==> config.mk <==
export PLATFORM = asap7
export DESIGN_NAME = icache_dm
export DESIGN_NICKNAME = d
export VERILOG_FILES = /design/src/rtl/icache_dm_pkg.sv /design/src/rtl/icache_tag_ram.sv /design/src/rtl/icache_dm.sv
export SDC_FILE = /design/constraint.sdc
export NUM_CORES = 1
export LEC_CHECK = 0
export ABC_AREA = 1
export BUFFER_PORTS_ARGS = -buffer_cell BUFx2_ASAP7_75t_R
export CORE_MARGIN = 2.5
export CORE_UTILIZATION = 42
export CORNER = TC
export DETAILED_ROUTE_END_ITERATION = 8
export SLEW_MARGIN = 20
export SYNTH_ARGS = -nofsm -noshare
export SYNTH_HDL_FRONTEND = slang
export SYNTH_SLANG_ARGS = --single-unit
==> constraint.sdc <==
# times in ps, capacitances in fF
create_clock -name clk_i -period 460 [get_ports clk_i]
set_input_delay 23 -clock clk_i [delete_from_list [all_inputs] [get_ports clk_i]]
set_output_delay 23 -clock clk_i [all_outputs]
set_load 1 [all_outputs]
==> src/rtl/icache_dm_pkg.sv <==
// Shared definitions for the direct-mapped instruction cache: FSM encoding,
// the fetch word width and helpers that derive the address field widths.
package icache_dm_pkg;

    // Instruction / address width shared with the fetch stage
    localparam int ILEN = 16;

    // FSM state encoding
    localparam logic [1:0] ST_IDLE    = 2'd0;
    localparam logic [1:0] ST_REFILL  = 2'd1;
    localparam logic [1:0] ST_RESPOND = 2'd2;

    // Word-offset width within a line
    function automatic int off_w(input int line_words);
        return $clog2(line_words);
    endfunction

    // Line-index width
    function automatic int idx_w(input int lines);
        return $clog2(lines);
    endfunction

    // Tag width: the 15-bit word address minus offset and index fields
    function automatic int tag_w(input int lines, input int line_words);
        return (ILEN - 1) - $clog2(line_words) - $clog2(lines);
    endfunction

endpackage

==> src/rtl/icache_tag_ram.sv <==
// Tag + valid storage for the cache: asynchronous read, synchronous write,
// single-cycle bulk invalidate. Valid bits reset; tags do not.
module icache_tag_ram
    import icache_dm_pkg::*;
#(
    parameter int LINES = 16,
    parameter int IDX_W = 4,
    parameter int TAG_W = 9
) (
    input  logic             clk_i,
    input  logic             rst_i,
    input  logic [IDX_W-1:0] rd_idx_i,
    output logic [TAG_W-1:0] rd_tag_o,
    output logic             rd_valid_o,
    input  logic             wr_en_i,
    input  logic [IDX_W-1:0] wr_idx_i,
    input  logic [TAG_W-1:0] wr_tag_i,
    input  logic             clr_i
);

    logic [TAG_W-1:0] tag_mem [LINES];
    logic [LINES-1:0] valid_reg;
    logic [LINES-1:0] valid_next;

    // Per-line valid update: an installing write beats a simultaneous clear,
    // so a line refilled during a flush still lands valid
    genvar gi;
    generate
        for (gi = 0; gi < LINES; gi++) begin : g_valid
            assign valid_next[gi] = (wr_en_i && (wr_idx_i == IDX_W'(gi))) ? 1'b1 :
                                    clr_i                                 ? 1'b0 :
                                                                            valid_reg[gi];
        end
    endgenerate

    // Valid bit register with asynchronous clear on reset
    always_ff @(posedge clk_i or posedge rst_i) begin
        if (rst_i) begin
            valid_reg <= '0;
        end else begin
            valid_reg <= valid_next;
        end
    end

    // Tag array write port (no reset; guarded by valid bits)
    always_ff @(posedge clk_i) begin
        if (wr_en_i) begin
            tag_mem[wr_idx_i] <= wr_tag_i;
        end
    end

    assign rd_tag_o   = tag_mem[rd_idx_i];
    assign rd_valid_o = valid_reg[rd_idx_i];

endmodule

==> src/rtl/icache_dm.sv <==
// Direct-mapped read-only instruction cache. Hits answer next cycle; a miss
// refills the whole line word 0 first, then replays the requested word.
module icache_dm
    import icache_dm_pkg::*;
#(
    parameter int LINES      = 16,
    parameter int LINE_WORDS = 4
) (
    input  logic            clk_i,
    input  logic            rst_i,
    input  logic            icache_rd_i,
    input  logic [ILEN-1:0] icache_pc_i,
    output logic            icache_valid_o,
    output logic [ILEN-1:0] icache_instr_o,
    input  logic            flush_i,
    output logic            mem_rd_o,
    output logic [ILEN-1:0] mem_addr_o,
    input  logic            mem_valid_i,
    input  logic [ILEN-1:0] mem_data_i
);

    localparam int OFF_W = off_w(LINE_WORDS);
    localparam int IDX_W = idx_w(LINES);
    localparam int TAG_W = tag_w(LINES, LINE_WORDS);
    localparam int WA_W  = ILEN - 1;

    logic [1:0]       state_reg;
    logic [OFF_W-1:0] cnt_reg;
    logic [WA_W-1:0]  pc_reg;
    logic             valid_reg;
    logic [ILEN-1:0]  instr_reg;
    logic [ILEN-1:0]  crit_reg;

    logic [ILEN-1:0]  data_mem [LINES*LINE_WORDS];

    logic [WA_W-1:0]  req_wa;
    logic [IDX_W-1:0] req_idx;
    logic [TAG_W-1:0] req_tag;
    logic [IDX_W-1:0] ref_idx;
    logic [TAG_W-1:0] ref_tag;
    logic [TAG_W-1:0] rd_tag;
    logic             rd_valid;
    logic             hit;
    logic             refill_beat;
    logic             refill_last;
    logic             unused_pc_bit;

    assign req_wa        = icache_pc_i[ILEN-1:1];
    assign req_idx       = req_wa[OFF_W +: IDX_W];
    assign req_tag       = req_wa[WA_W-1 -: TAG_W];
    assign ref_idx       = pc_reg[OFF_W +: IDX_W];
    assign ref_tag       = pc_reg[WA_W-1 -: TAG_W];
    assign unused_pc_bit = icache_pc_i[0];

    // A flush in the same cycle as a request forces that request to miss
    assign hit = (state_reg == ST_IDLE) && icache_rd_i && !flush_i &&
                 rd_valid && (rd_tag == req_tag);

    assign refill_beat = (state_reg == ST_REFILL) && mem_valid_i;
    assign refill_last = refill_beat && (cnt_reg == '1);

    assign mem_rd_o   = (state_reg == ST_REFILL);
    assign mem_addr_o = mem_rd_o ? {pc_reg[WA_W-1:OFF_W], cnt_reg, 1'b0} : '0;

    assign icache_valid_o = valid_reg;
    assign icache_instr_o = instr_reg;

    icache_tag_ram #(
        .LINES (LINES),
        .IDX_W (IDX_W),
        .TAG_W (TAG_W)
    ) u_tag_ram (
        .clk_i      (clk_i),
        .rst_i      (rst_i),
        .rd_idx_i   (req_idx),
        .rd_tag_o   (rd_tag),
        .rd_valid_o (rd_valid),
        .wr_en_i    (refill_last),
        .wr_idx_i   (ref_idx),
        .wr_tag_i   (ref_tag),
        .clr_i      (flush_i)
    );

    // Data array write port: one word per memory beat during refill
    always_ff @(posedge clk_i) begin
        if (refill_beat) begin
            data_mem[{ref_idx, cnt_reg}] <= mem_data_i;
        end
    end

    // Control FSM plus registered hit read and refill replay of the requested word
    always_ff @(posedge clk_i or posedge rst_i) begin
        if (rst_i) begin
            state_reg <= ST_IDLE;
            cnt_reg   <= '0;
            pc_reg    <= '0;
            valid_reg <= 1'b0;
            instr_reg <= '0;
            crit_reg  <= '0;
        end else begin
            case (state_reg)
                ST_IDLE: begin
                    valid_reg <= hit;
                    if (hit) begin
                        instr_reg <= data_mem[req_wa[OFF_W+IDX_W-1:0]];
                    end else if (icache_rd_i) begin
                        pc_reg    <= req_wa;
                        cnt_reg   <= '0;
                        state_reg <= ST_REFILL;
                    end
                end
                ST_REFILL: begin
                    valid_reg <= 1'b0;
                    if (mem_valid_i) begin
                        cnt_reg <= cnt_reg + OFF_W'(1);
                        // Keep the requested word as it streams past
                        if (cnt_reg == pc_reg[OFF_W-1:0]) begin
                            crit_reg <= mem_data_i;
                        end
                        if (cnt_reg == '1) begin
                            valid_reg <= 1'b1;
                            instr_reg <= (cnt_reg == pc_reg[OFF_W-1:0]) ? mem_data_i : crit_reg;
                            state_reg <= ST_RESPOND;
                        end
                    end
                end
                ST_RESPOND: begin
                    valid_reg <= 1'b0;
                    state_reg <= ST_IDLE;
                end
                default: begin
                    valid_reg <= 1'b0;
                    state_reg <= ST_IDLE;
                end
            endcase
        end
    end

endmodule

* Yosys cells after proc, flatten, opt, wreduce, memory -nomap -nowiden
Memories as Yosys holds them, arrays and structs flattened. Cells that the tools add are included. W data, S select, Z words.
Operators by class: add/sub/neg operators 1, order comparisons 1, equal/unequal tests 24, multiplexer cells 41, bitwise operators 1, reduce and logical (&&, ||, !) cells 47
Operators with widths (number):
- $mux W16 | 5
- $reduce_bool A2 Y1 | 17
- $eq A4 B4 Y1 const B | 8
- $pmux W16 S2 | 1
- $mux W1 | 24
- $logic_and A1 B1 Y1 | 22
- $eq A4 B3 Y1 const B | 4
- $mux W2 | 7
- $reduce_and A4 Y1 | 3
- $eq A9 B9 Y1 | 1
- $eq A4 B2 Y1 const B | 2
- $pmux W2 S2 | 2
- $ne A2 B2 Y1 const B | 3
- $lt A4 B5 Y1 const B | 1
- $bmux W1 S4 | 1
- $eq A4 B1 Y1 const B | 1
- $logic_not A4 Y1 | 1
- $ne A2 B1 Y1 const B | 2
- $reduce_and A3 Y1 | 1
- $add A2 B1 Y2 const B | 1
- $eq A2 B1 Y1 const B | 1
- $eq A2 B2 Y1 | 1
- $eq A2 B2 Y1 const B | 1
- $logic_not A2 Y1 | 1
- other kinds (4) | 4
Storage, ports and cells: flip-flop bits (word level) 68, memory bits (writable) 1168, input port bits 37, output and inout bits 34, logic and storage cells 139, memories kept 2
Memories:
- data_mem | depth 64, bits a word 16, rd ports 1, clocked after memory_dff 0, wr ports 1, RTL line icache_dm.sv:34 | logic [ILEN-1:0] data_mem [LINES*LINE_WORDS];
- u_tag_ram.tag_mem | depth 16, bits a word 9, rd ports 1, clocked after memory_dff 0, wr ports 1, RTL line icache_tag_ram.sv:21 | logic [TAG_W-1:0] tag_mem [LINES];

* Depth between registers and ports, before layout
Gate-level depths: netlist (run 1).
depth in word-level cells 7, gate-level depth with buffers 17, mapped depth without buffers 13

* Hierarchy
From an unflattened synthesis (run 1), not the netlist that was laid out.
Second synthesis, totals: cell total of the unflattened synthesis 6805, area, all modules 885.968 um2
By module, submodules not included:
- icache_dm | times used 1, cells each 5946, area an instance 768.220 um2, sequential area each 318.311 um2
- icache_tag_ram | times used 1, cells each 859, area an instance 117.748 um2, sequential area each 48.056 um2

* Worst setup path after synthesis (run 1)
Ideal clock, no wire load.
kind register to register, start reg state_reg[1], end reg instr_reg[0] (netlist: icache_instr_o[0]), setup time 19.3 ps, arrival 342.9 ps, required time 440.7 ps, slack 97.8 ps, stages on the path, launching flop included 14, path buffers 3, period minus slack after synthesis 362.2 ps, cell sequence DFFASRHQNx1 -> BUFx2 -> AND3x1 -> BUFx2 -> AND2x2 -> OAI21x1 -> INVx1 -> NAND2x1 -> NOR2x2 -> NAND2x2 -> OAI21x1 -> BUFx12f -> NOR2x2 -> NOR2x2
On the way: word-level cells in the longest chain between the ends 7, elaborated cells on any way between the ends 12, classes of those cells eq/ne: 4; mux: 1; reduce/logical: 7
RTL lines:
- from (decl) | RTL line icache_dm.sv:27 | logic [1:0] state_reg;
- from (signal assigned) | RTL line icache_dm.sv:94 | state_reg <= ST_IDLE;
- from (signal assigned) | RTL line icache_dm.sv:109 | state_reg <= ST_REFILL;
- from (signal assigned) | RTL line icache_dm.sv:123 | state_reg <= ST_RESPOND;
- $logic_not A2 Y1 | RTL line icache_dm.sv:56, icache_dm.sv:101
- $logic_and A1 B1 Y1 (3 in series) | RTL line icache_dm.sv:56 | assign hit = (state_reg == ST_IDLE) && icache_rd_i && !flush_i &&
- $logic_and A1 B1 Y1 | RTL line icache_dm.sv:57 | rd_valid && (rd_tag == req_tag);
- $ne A2 B2 Y1 (no line)
- $reduce_and A4 Y1 (no line)
- to (signal assigned) | RTL line icache_dm.sv:105 | instr_reg <= data_mem[req_wa[OFF_W+IDX_W-1:0]];
- to (signal assigned) | RTL line icache_dm.sv:122 | instr_reg <= (cnt_reg == pc_reg[OFF_W-1:0]) ? mem_data_i : crit_reg;
- to (decl) | RTL line icache_dm.sv:31 | logic [ILEN-1:0] instr_reg;
Parallel ways exist; a longest one is shown, timed or not. A chain may end at the register's enable or synchronous reset.

* Final worst setup path (run 1)
start reg cnt_reg[1], end mem data_mem[46][11]
RTL lines:
- from (decl) | RTL line icache_dm.sv:28 | logic [OFF_W-1:0] cnt_reg;
- from (signal assigned) | RTL line icache_dm.sv:115 | cnt_reg <= cnt_reg + OFF_W'(1);
- to (decl) | RTL line icache_dm.sv:34
No word-level cell before the write port.

==> impl_metrics.csv, run 1 <==
group,metric,value,unit
setup_path,worstPathCellList,"INVx1 -> AND4x1 -> BUFx6f -> AND2x2 -> INVx1 -> AO21x1",
floorplanning,core_area,2070,um^2
setup_path,worst_r2r_path_depth,6,
logic_synthesis,post_synth.cell_area_avg,0.130,um^2
routing,drcViolationCount,0,
sta,timing.final.setup_violations,0,
sta,timing.final.crit_period,426,ps
clock_tree,cts_max_path_bufs,3,
placed_design,final_gp_congestion,0.575,
setup_path,cp-start-kind,"flip-flop",
routing,highest-signal-layer,"M6",
pwr,clock_power_share,0.222,
clock_tree,clock_tree_from_tritoncts,"done",
pwr,vdd_ir_drop_max,4.53,mV
cells_and_area,area_delta_synth_final,4.40,%
sta,maxClockFrequency,2.35,GHz
logic_synthesis,ys_seq_elements,1236,
pwr,switchingPower,3.87,mW
pwr,power.density,14500,nW/um^2
floorplanning,dieArea,2560,um^2
floorplanning,die_h,50.6,um
clock_tree,cts_made_buffers,69,
sta,hold_viol_final,0,
clock_tree,clock_tree.root_cell,"BUFx16f_ASAP7_75t_R",
routing,m4_wirelength,1820,um
setup_path,critical_path.reg2reg.startpoint,"cnt_reg[1]$_DFFE_PP0P_",
cells_and_area,drive_above_1_share,0.196,
sta,clock_skew,13.9,ps
setup_path,crit-reg2reg-capture,"data_mem[46][11]$_DFFE_PP_",
clock_tree,cts.reportedPaths.clkPinSlew,16,ps
logic_synthesis,synth.yosys.warnings,1,
global_routing,globalRoute.totalOverflow,0,
setup_path,end_kind,"flip-flop",
cells_and_area,design.final.nets,6622,
setup_path,worstSetupPathType,"reg2reg",
routing,m3_wirelength,10200,um
clock_tree,post-cts-setup-buffer-count,0,
run,max-cap-violations,0,
run_status,status,"complete, no violations",
clock_tree,clock_sinks,1236,
floorplanning,floorplan.initialDensity,0.423,
placed_design,hpwl,13500,um
global_routing,global_route_wire_length_before_repair,31600,um
setup_path,reg2reg_slack,34,ps
sta,maxSlewHeadroom,0.264,
worst_hold_path,hold_class,"in2reg",
floorplanning,std_cell_rows,168,
routing,route.detailed.vias_per_inst,8.39,
cells_and_area,max_flop_register,"data_mem",
sta,grt_setup_unrepaired,"false",
clock_tree,htreeDepth,3,
global_routing,vias_in_the_first_global_route,50700,
floorplanning,die_width,50.6,um
floorplanning,design.portCount,71,
sta,maxSlewViolCount,0,
cells_and_area,fin_util,0.442,
setup_path,worstPathBufferInverterCount,3,
clock_tree,latest_clock_arrival_within_the_worst_skew_pair,100,ps
routing,finalWirelength,21600,um
setup_path,critPathMaxFanout,21,
routing,firstDrtPassIters,4,
worst_hold_path,min_delay_worst_endpoint,"data_mem[51][2]$_DFFE_PP_",
setup_path,path_common_cell,"INVx1_ASAP7_75t_R",
logic_synthesis,gate_count_after_technology_mapping,6728,
routing,detail_route.wirelength.m2,9250,um
pwr,comb_power_share,0.306,
pwr,p_sw_frac,0.293,
pwr,power_frac_seq,0.473,
sta,tightestPinTransition,236,ps
pwr,power_report.internal_total,9.33,mW
pwr,cellLeakagePower,784,nW
sta,post-route-period-util,0.926,
global_routing,global_router_s_overall_resource_usage,0.0986,
global_routing,grt_max_degree,110,
logic_synthesis,synth_flop_cell,"DFFHQNx1_ASAP7_75t_R",
setup_path,cp_top_family,"simple AND/OR/NAND/NOR gates",
pwr,p_total,13.2,mW
placed_design,numPortBuffers,68,
cells_and_area,largest_register_ff_count,1024,
logic_synthesis,seq_area_frac_synth,0.419,
logic_synthesis,asyncSetResetFlopFracSynth,0.0550,
sta,post-route-worst-setup-slack,33.9,ps
setup_path,required,544,ps
sta,final.setup.tns,0,ps
logic_synthesis,syn-cell-area,875,um^2
setup_path,cp_num_cells,6,
placed_design,post-place-ws,29.2,ps
worst_hold_path,timing.hold.worst_path_depth,2,
worst_hold_path,worst_min_delay_path_startpoint,"mem_data_i[2]",
routing,drt-wirelength-per-cell,3.06,um
routing,postRouteAntennaNets,0,
setup_path,max_stage_delay_cell_worst_path,"DFFASRHQNx1_ASAP7_75t_R",
routing,vias,59200,
cells_and_area,layout_top_registers,"data_mem: 1024 flops, u_tag_ram.tag_mem: 144 flops",
clock_tree,ctsHoldBuffers,69,
clock_tree,cts.repair.resized,0,
logic_synthesis,post_synth_num_cell_types,33,
setup_path,critical_path.max_stage_delay,85,ps
cells_and_area,antenna-diode-count,0,
routing,initialDrtViolationCount,1049,
setup_path,arrival,510,ps
-- cell usage in the layout (no fill, tap or decap), types with 58 or more instances in the layout --
| cell type | count |
|---|---|
| AO21x1_ASAP7_75t_R | 1342 |
| DFFHQNx1_ASAP7_75t_R | 1168 |
| NOR2x1_ASAP7_75t_R | 769 |
| NAND2x1_ASAP7_75t_R | 721 |
| OA21x2_ASAP7_75t_R | 612 |
| AOI21x1_ASAP7_75t_R | 430 |
| OAI21x1_ASAP7_75t_R | 318 |
| INVx1_ASAP7_75t_R | 247 |
| AND2x2_ASAP7_75t_R | 160 |
| BUFx2_ASAP7_75t_R | 145 |
| BUFx3_ASAP7_75t_R | 144 |
| AOI211x1_ASAP7_75t_R | 112 |
| BUFx24_ASAP7_75t_R | 71 |
| DFFASRHQNx1_ASAP7_75t_R | 68 |
| TIEHIx1_ASAP7_75t_R | 68 |
| BUFx6f_ASAP7_75t_R | 64 |
| AND3x1_ASAP7_75t_R | 58 |
-- worst max-delay path by stage --
stage                                          to                startpoint
global route            data_mem[46][3]$_DFFE_PP_    cnt_reg[1]$_DFFE_PP0P_
CTS                     data_mem[46][3]$_DFFE_PP_    cnt_reg[1]$_DFFE_PP0P_
finish                 data_mem[46][11]$_DFFE_PP_    cnt_reg[1]$_DFFE_PP0P_
detailed placement          pc_reg[3]$_DFFE_PP0P_            icache_pc_i[3]
floorplan           icache_instr_o[0]$_DFFE_PP0P_  state_reg[1]$_DFFE_PP0P_
global placement            pc_reg[2]$_DFFE_PP0P_            icache_pc_i[4]
-- cells by family (layout without fill, tap and decap cells) --
group | Yosys count | in the layout | share of synthesized area
other cells | 2 | 69 | 0.000100
xor+xnor | 3 | 3 | 0.000550
buf+inv | 895 | 737 | 0.0702
compound gates | 2838 | 2838 | 0.332
flops | 1236 | 1236 | 0.419
simple gates | 1754 | 1754 | 0.178
-- power groups by stage --
stage          logic, mW  clock network [mW]  registers [mW]
2_1_floorplan       3.57                   0            6.28
3_3_place_gp        3.95                   0            6.35
3_5_place_dp        3.97                   0            6.36
4_1_cts             4.02                2.95            6.25
5_1_grt             4.23                3.03            6.31
6_report            4.04                2.93            6.24
-- cell type report --
class	instances	area [um^2]
Timing Repair Buffer	356	35.3
Tie cell	69	3.02
Sequential cell	1236	366
Clock buffer	111	36.6
Multi-Input combinational cell	4595	447
Inverter	258	11.7
Clock inverter	12	0.991
Fill cell	9949	1150
Tap cell	421	12.3
-- cells in the mapped netlist, types with 6 or more instances --
| cell type | number | area (um^2) |
|---|---|---|
| AOI211x1_ASAP7_75t_R | 112 | 19.6 |
| AO21x1_ASAP7_75t_R | 1342 | 117 |
| BUFx12f_ASAP7_75t_R | 6 | 1.57 |
| AOI21x1_ASAP7_75t_R | 430 | 50.2 |
| DFFHQNx1_ASAP7_75t_R | 1168 | 341 |
| NOR2x2_ASAP7_75t_R | 24 | 3.50 |
| OAI21x1_ASAP7_75t_R | 318 | 37.1 |
| BUFx5_ASAP7_75t_R | 11 | 1.28 |
| AND2x2_ASAP7_75t_R | 160 | 14.0 |
| NAND2x1_ASAP7_75t_R | 721 | 63.1 |
| BUFx4f_ASAP7_75t_R | 7 | 0.816 |
| NAND3x1_ASAP7_75t_R | 8 | 1.28 |
| OA21x2_ASAP7_75t_R | 612 | 62.5 |
| BUFx3_ASAP7_75t_R | 21 | 1.84 |
| DFFASRHQNx1_ASAP7_75t_R | 68 | 25.8 |
| AND3x1_ASAP7_75t_R | 58 | 5.07 |
| INVx1_ASAP7_75t_R | 251 | 11.0 |
| INVx2_ASAP7_75t_R | 6 | 0.350 |
| BUFx6f_ASAP7_75t_R | 13 | 1.90 |
| BUFx4_ASAP7_75t_R | 11 | 1.12 |
| OAI22x1_ASAP7_75t_R | 24 | 3.50 |
| BUFx2_ASAP7_75t_R | 568 | 41.4 |
| NOR2x1_ASAP7_75t_R | 769 | 67.3 |
-- layer usage --
layer | up-vias | GRT usage
M4 | 175 | 0.0147
M7 | - | 0
M2 | 34000 | 0.254
M5 | 2 | 0.0118
M1 | 22000 | -
M3 | 2962 | 0.197
M6 | 0 | 0
-- per-stage QoR --
stage	hold WS, ps	instances	instance area, um^2
2_1_floorplan	28.9	6795	878
3_3_place_gp	54.0	6864	870
3_5_place_dp	54.1	6864	870
4_1_cts	0.937	7056	912
5_1_grt	4.67	7058	913
6_report	9.23	7058	913
Note: power is estimated with default switching activity, not from simulation.
==> inputs of run 2 (changes only) <==
--- a/config.mk
+++ b/config.mk
@@ -11,6 +11,7 @@
 export CORE_UTILIZATION = 42
 export CORNER = TC
 export DETAILED_ROUTE_END_ITERATION = 8
+export RECOVER_POWER = 100
 export SLEW_MARGIN = 20
 export SYNTH_ARGS = -nofsm -noshare
 export SYNTH_HDL_FRONTEND = slang
==> run 2 against run 1 <==
Compared with the run above: worst setup slack got worse by 13 ps; maximum frequency down 3.0%; global-route usage unchanged; non-clock buffer count is the same; largest cell class unchanged.
==> impl_metrics.csv, run 2 (same netlist as run 1, synthesis figures left out) <==
group,metric,value,unit
setup_path,capturing_element_of_the_worst_setup_path,"pc_reg[14]$_DFFE_PP0P_",
routing,firstDrtPassIters,4,
routing,route.detailed.vias_per_inst,8.38,
routing,initialDrtViolationCount,1081,
floorplanning,design.portCount,71,
clock_tree,clock_tree.root_cell,"BUFx16f_ASAP7_75t_R",
setup_path,critPathMaxFanout,39,
setup_path,crit-reg2reg-capture,"data_mem[9][6]$_DFFE_PP_",
worst_hold_path,hold_class,"in2reg",
floorplanning,die_h,50.6,um
setup_path,worstSetupPathType,"in2reg",
sta,maxClockFrequency,2.28,GHz
pwr,vdd_ir_drop_max,4.40,mV
pwr,power_frac_seq,0.473,
global_routing,grt_max_degree,110,
setup_path,worstPathCellList,"BUFx8 -> INVx11 -> BUFx24 -> BUFx24 -> AOI21x1 -> AOI21x1 -> AOI21x1 -> NAND2x2 -> NAND2x1 -> XOR2x2 -> NOR2x1 -> NAND2x2 -> OAI21x1 -> BUFx2 -> NOR2x1 -> BUFx2 -> NOR2x1 -> BUFx2",
sta,timing.final.setup_violations,0,
run_status,status,"complete, no violations",
cells_and_area,final_cell_mix,"AO21x1_ASAP7_75t_R (1342), DFFHQNx1_ASAP7_75t_R (1168), NOR2x1_ASAP7_75t_R (771)",
placed_design,hpwl,13500,um
routing,m3_wirelength,10300,um
clock_tree,latest_clock_arrival_within_the_worst_skew_pair,100,ps
setup_path,crit_start,"icache_pc_i[3]",
sta,timing.final.crit_period,439,ps
routing,m4_wirelength,1820,um
clock_tree,ctsHoldBuffers,69,
floorplanning,dieArea,2560,um^2
routing,drcViolationCount,0,
clock_tree,cts_made_buffers,69,
clock_tree,cts_max_path_bufs,3,
clock_tree,cts.repair.resized,0,
cells_and_area,layout_top_registers,"data_mem: 1024 flops, u_tag_ram.tag_mem: 144 flops",
sta,hold_viol_final,0,
clock_tree,post-cts-setup-buffer-count,0,
cells_and_area,fin_util,0.441,
routing,drt-wirelength-per-cell,3.06,um
cells_and_area,fillCellCount,9968,
sta,tightestPinTransition,228,ps
global_routing,globalRoute.totalOverflow,0,
clock_tree,cts.reportedPaths.clkPinSlew,16,ps
cells_and_area,layout.cells.most_common,"AO21x1_ASAP7_75t_R",
pwr,comb_power_share,0.305,
sta,maxSlewViolCount,0,
clock_tree,htreeDepth,3,
clock_tree,clock_sinks,1236,
pwr,p_sw_frac,0.293,
placed_design,numPortBuffers,68,
run,max-cap-violations,0,
pwr,cellLeakagePower,776,nW
floorplanning,die_width,50.6,um
global_routing,vias_in_the_first_global_route,50700,
setup_path,required,530,ps
pwr,power.density,14500,nW/um^2
floorplanning,std_cell_rows,168,
sta,final.setup.tns,0,ps
pwr,switchingPower,3.87,mW
cells_and_area,drive_above_1_share,0.195,
sta,maxSlewHeadroom,0.286,
routing,postRouteAntennaNets,0,
setup_path,end_kind,"flip-flop",
setup_path,critical_path.reg2reg.startpoint,"state_reg[1]$_DFFE_PP0P_",
cells_and_area,antenna-diode-count,0,
routing,detail_route.wirelength.m2,9250,um
floorplanning,core_area,2070,um^2
routing,finalWirelength,21600,um
setup_path,critical_path.max_stage_delay,59,ps
setup_path,worst_r2r_path_depth,9,
pwr,power_report.internal_total,9.32,mW
cells_and_area,area_delta_synth_final,4.16,%
sta,clock_skew,13.9,ps
clock_tree,clock_tree_from_tritoncts,"done",
cells_and_area,largest_register_ff_count,1024,
cells_and_area,design.final.nets,6622,
setup_path,reg2reg_slack,24,ps
cells_and_area,max_flop_register,"data_mem",
floorplanning,floorplan.initialDensity,0.423,
setup_path,arrival,510,ps
global_routing,global_router_s_overall_resource_usage,0.0986,
placed_design,post-place-ws,29.2,ps
setup_path,max_stage_delay_cell_worst_path,"BUFx2_ASAP7_75t_R",
sta,post-route-worst-setup-slack,20.7,ps
sta,grt_setup_unrepaired,"false",
sta,post-route-period-util,0.955,
routing,vias,59100,
global_routing,global_route_wire_length_before_repair,31600,um
setup_path,cp-start-kind,"input pin",
placed_design,final_gp_congestion,0.575,
pwr,clock_power_share,0.222,
## run 2: cell count changes in the layout (fill, tap and decap cells not counted), moves of 2 or more
cell	change
BUFx2_ASAP7_75t_R	+75
NOR2x2_ASAP7_75t_R	-2
BUFx6f_ASAP7_75t_R	-15
NOR2x1_ASAP7_75t_R	+2
BUFx3_ASAP7_75t_R	-60
## run 2: worst min path at each step
stage	from	to	cells after the start
2_1_floorplan	icache_pc_i[11]	pc_reg[10]$_DFFE_PP0P_	2
3_3_place_gp	icache_pc_i[12]	pc_reg[11]$_DFFE_PP0P_	3
3_5_place_dp	icache_pc_i[10]	pc_reg[9]$_DFFE_PP0P_	3
4_1_cts	mem_data_i[2]	data_mem[51][2]$_DFFE_PP_	2
5_1_grt	mem_data_i[2]	data_mem[51][2]$_DFFE_PP_	2
6_report	mem_data_i[2]	data_mem[51][2]$_DFFE_PP_	2
## run 2: area by class of cell
cell class / instances / area, um^2 / area share
multi-input combinational: 4595 / 447 / 0.490
sequential: 1236 / 366 / 0.402
tap: 421 / 12.3 / 0.0135
clock buffer: 111 / 36.6 / 0.0402
inverter: 258 / 11.7 / 0.0128
tie: 69 / 3.02 / 0.00331
clock inverter: 12 / 0.991 / 0.00109
timing repair buffer: 356 / 33.4 / 0.0366
## run 2: power by group through the flow
stage               clock (mW)  sequential, mW  combinational (mW)
floorplan                    0            6.28                3.57
global placement             0            6.35                3.95
CTS                       2.95            6.25                4.02
global route              3.03            6.31                4.22
finish                    2.93            6.24                4.02
detailed placement           0            6.36                3.97
## run 2: critical path, delay by kind of cell
family	cells	cell delay (ps)
xor gates and xnor gates	1	31
and+or+nand+nor	6	103
AOI/OAI and AO/OA	4	70
buffers and inverters	7	238
## run 2: through the flow
stage | cell area (um^2) | power (mW) | hold slack, ps | std cells
after floorplan | 878 | 9.85 | 28.9 | 6795
after global placement | 870 | 10.3 | 54.0 | 6864
after detailed placement | 870 | 10.3 | 54.1 | 6864
after CTS | 912 | 13.2 | 0.937 | 7056
after global routing | 911 | 13.6 | 4.67 | 7058
final | 911 | 13.2 | 9.44 | 7058
## run 2: metal layers
layer	track usage	share of wire
M7	0	0
M6	0	0
M5	0.0118	0.012
M4	0.0147	0.084
M3	0.197	0.47
M2	0.254	0.43
==> inputs of run 3 (changes only) <==
--- a/config.mk
+++ b/config.mk
@@ -7,12 +7,14 @@
 export LEC_CHECK = 0
 export ABC_AREA = 1
 export BUFFER_PORTS_ARGS = -buffer_cell BUFx2_ASAP7_75t_R
-export CORE_MARGIN = 2.5
+export CORE_MARGIN = 1.2
 export CORE_UTILIZATION = 42
 export CORNER = TC
 export DETAILED_ROUTE_END_ITERATION = 8
+export PLACE_DENSITY_LB_ADDON = 0.3
 export RECOVER_POWER = 100
 export SLEW_MARGIN = 20
 export SYNTH_ARGS = -nofsm -noshare
 export SYNTH_HDL_FRONTEND = slang
 export SYNTH_SLANG_ARGS = --single-unit
+export TNS_END_PERCENT = 5
==> run 3 against run 2 <==
Compared with the run above: critical endpoint is now pc_reg[12]$_DFFE_PP0P_; clock-buffer cell count is 8 lower; critical path type unchanged; global-route usage rose by 0.64 points; maximum frequency decreased by 0.60%; worst hold slack improved by 1.3 ps; total power is 0.60% lower; clock skew shrank 2.4 ps; sequential cell count unchanged; first-iteration DRC count rose by 3.1%; worst setup slack worse by 2.6 ps.
==> impl_metrics.csv, run 3 (same netlist as run 1, synthesis figures left out) <==
group,metric,value,unit
cells_and_area,drive_above_1_share,0.192,
sta,clock_skew,11.4,ps
floorplanning,die_h,48.0,um
sta,tightestPinTransition,230,ps
floorplanning,floorplan.initialDensity,0.423,
sta,maxSlewHeadroom,0.282,
setup_path,critical_path.reg2reg.startpoint,"state_reg[1]$_DFFE_PP0P_",
pwr,vdd_ir_drop_max,5.35,mV
cells_and_area,fillCellCount,9769,
routing,firstDrtPassIters,5,
setup_path,worstSetupPathType,"in2reg",
clock_tree,post-cts-setup-buffer-count,0,
setup_path,path_common_cell,"NOR2x1_ASAP7_75t_R",
setup_path,crit-reg2reg-capture,"data_mem[60][14]$_DFFE_PP_",
run,max-cap-violations,0,
sta,timing.final.crit_period,442,ps
pwr,cellLeakagePower,772,nW
global_routing,grt_max_degree,114,
pwr,p_total,13.1,mW
floorplanning,dieArea,2310,um^2
setup_path,cp-start-kind,"input pin",
cells_and_area,design.final.nets,6597,
worst_hold_path,worst_min_delay_path_startpoint,"mem_data_i[11]",
global_routing,global_router_s_overall_resource_usage,0.105,
setup_path,worstPathCellList,"BUFx8 -> CKINVDCx12 -> AND2x2 -> NOR2x1 -> OAI21x1 -> NOR2x1 -> NOR2x1 -> NAND2x1 -> NAND2x1 -> NOR2x2 -> NAND2x1 -> OAI21x1 -> BUFx6f -> NOR2x1 -> BUFx2 -> NOR2x1 -> BUFx2",
global_routing,global_route_wire_length_before_repair,30700,um
cells_and_area,layout.cells.most_common,"AO21x1_ASAP7_75t_R",
clock_tree,clock_tree_from_tritoncts,"done",
cells_and_area,final_cell_mix,"AO21x1_ASAP7_75t_R (1342), DFFHQNx1_ASAP7_75t_R (1168), NOR2x1_ASAP7_75t_R (769)",
global_routing,globalRoute.totalOverflow,0,
floorplanning,design.portCount,71,
clock_tree,latest_clock_arrival_within_the_worst_skew_pair,96,ps
setup_path,required,531,ps
cells_and_area,largest_register_ff_count,1024,
placed_design,numPortBuffers,68,
sta,post-route-period-util,0.961,
placed_design,final_gp_congestion,0.574,
run_status,status,"complete, no violations",
setup_path,arrival,513,ps
setup_path,reg2reg_slack,22,ps
routing,drt-wirelength-per-cell,2.96,um
setup_path,worst_r2r_path_depth,8,
clock_tree,cts_made_buffers,68,
worst_hold_path,min_delay_worst_endpoint,"data_mem[55][11]$_DFFE_PP_",
global_routing,vias_in_the_first_global_route,50800,
floorplanning,die_width,48.0,um
cells_and_area,layout_top_registers,"data_mem: 1024 flops, u_tag_ram.tag_mem: 144 flops",
setup_path,critPathMaxFanout,78,
placed_design,hpwl,12800,um
floorplanning,std_cell_rows,168,
cells_and_area,antenna-diode-count,0,
worst_hold_path,timing.hold.worst_path_depth,3,
setup_path,max_stage_delay_cell_worst_path,"CKINVDCx12_ASAP7_75t_R",
routing,finalWirelength,20800,um
setup_path,end_kind,"flip-flop",
sta,grt_setup_unrepaired,"false",
cells_and_area,fin_util,0.439,
clock_tree,cts_max_path_bufs,3,
setup_path,critical_path.max_stage_delay,60,ps
cells_and_area,max_flop_register,"data_mem",
routing,postRouteAntennaNets,0,
routing,drcViolationCount,0,
clock_tree,clock_sinks,1236,
routing,vias,58600,
floorplanning,core_area,2070,um^2
sta,timing.final.setup_violations,0,
cells_and_area,area_delta_synth_final,3.78,%
pwr,power.density,14400,nW/um^2
routing,route.detailed.vias_per_inst,8.34,
sta,maxSlewViolCount,0,
sta,maxClockFrequency,2.26,GHz
routing,initialDrtViolationCount,1114,
clock_tree,cts.reportedPaths.clkPinSlew,18,ps
clock_tree,htreeDepth,3,
clock_tree,clock_tree.root_cell,"BUFx16f_ASAP7_75t_R",
sta,hold_viol_final,0,
worst_hold_path,hold_class,"in2reg",
==> run 3: cell types whose count changed in the layout (fill, tap and decap cells not counted), sizes merged <==
cell | before | now
INV | 270 | 269
CKINVDC | 0 | 2
BUF | 467 | 435
==> run 3: worst max path at each step <==
stage / start / end / slack (ps)
2_1_floorplan: state_reg[1]$_DFFE_PP0P_ / icache_instr_o[0]$_DFFE_PP0P_ / 98
3_3_place_gp: icache_pc_i[3] / pc_reg[6]$_DFFE_PP0P_ / -15
3_5_place_dp: icache_pc_i[3] / pc_reg[6]$_DFFE_PP0P_ / -15
4_1_cts: state_reg[1]$_DFFE_PP0P_ / data_mem[46][9]$_DFFE_PP_ / 44
5_1_grt: state_reg[1]$_DFFE_PP0P_ / data_mem[46][9]$_DFFE_PP_ / 13
6_report: icache_pc_i[3] / pc_reg[12]$_DFFE_PP0P_ / 18
==> run 3: through the flow <==
step           cell area [um^2]  worst slack, ps  instances  TNS, ps  hold WS, ps
3_5_place_dp                868            -14.7       6841     -133         53.6
2_1_floorplan               878             97.8       6795        0         28.9
4_1_cts                     909             44.3       7027        0        0.159
5_1_grt                     908             12.9       7027        0         4.62
6_report                    908             18.1       7027        0         10.8
3_3_place_gp                868            -15.0       6841     -153         54.6
==> run 3: timing repair <==
item | in CTS | in global routing
setup endpoints to repair | 0 | 9
gates resized for setup | 0 | 3
hold endpoints to repair | 205 | 0
hold buffers | 70 | 0
==> run 3: per-layer routing <==
layer / global-route usage / vias to the layer above / routed length (um)
M1: - / 22000 / -
M2: 0.260 / 33400 / 8400
M3: 0.213 / 3064 / 10000
M4: 0.0232 / 216 / 2070
M5: 0.0139 / 4 / 312
M6: 0 / 2 / 2
M7: 0 / - / 0
==> run 3: area by class of cell <==
| cell class | instances | area (um^2) | share of cell area |
|---|---|---|---|
| clock buffer | 103 | 35.4 | 0.0390 |
| tap | 421 | 12.3 | 0.0135 |
| clock inverter | 13 | 1.40 | 0.00154 |
| timing repair buffer | 332 | 30.6 | 0.0337 |
| tie | 69 | 3.02 | 0.00333 |
| sequential | 1236 | 366 | 0.404 |
| multi-input combinational | 4595 | 447 | 0.492 |
| inverter | 258 | 11.9 | 0.0131 |
==> run 3: critical path, delay by kind of cell <==
| kind | cells | cell delay, ps |
|---|---|---|
| AOI/OAI and AO/OA | 2 | 59 |
| buffers and inverters | 5 | 172 |
| and+or+nand+nor | 10 | 197 |
==> run 3: report_power, final <==
group	leakage, nW	internal (mW)	switching (mW)
registers	267	5.42	0.828
logic	447	2.13	1.88
clock network	57.9	1.72	1.14
total	772	9.27	3.84
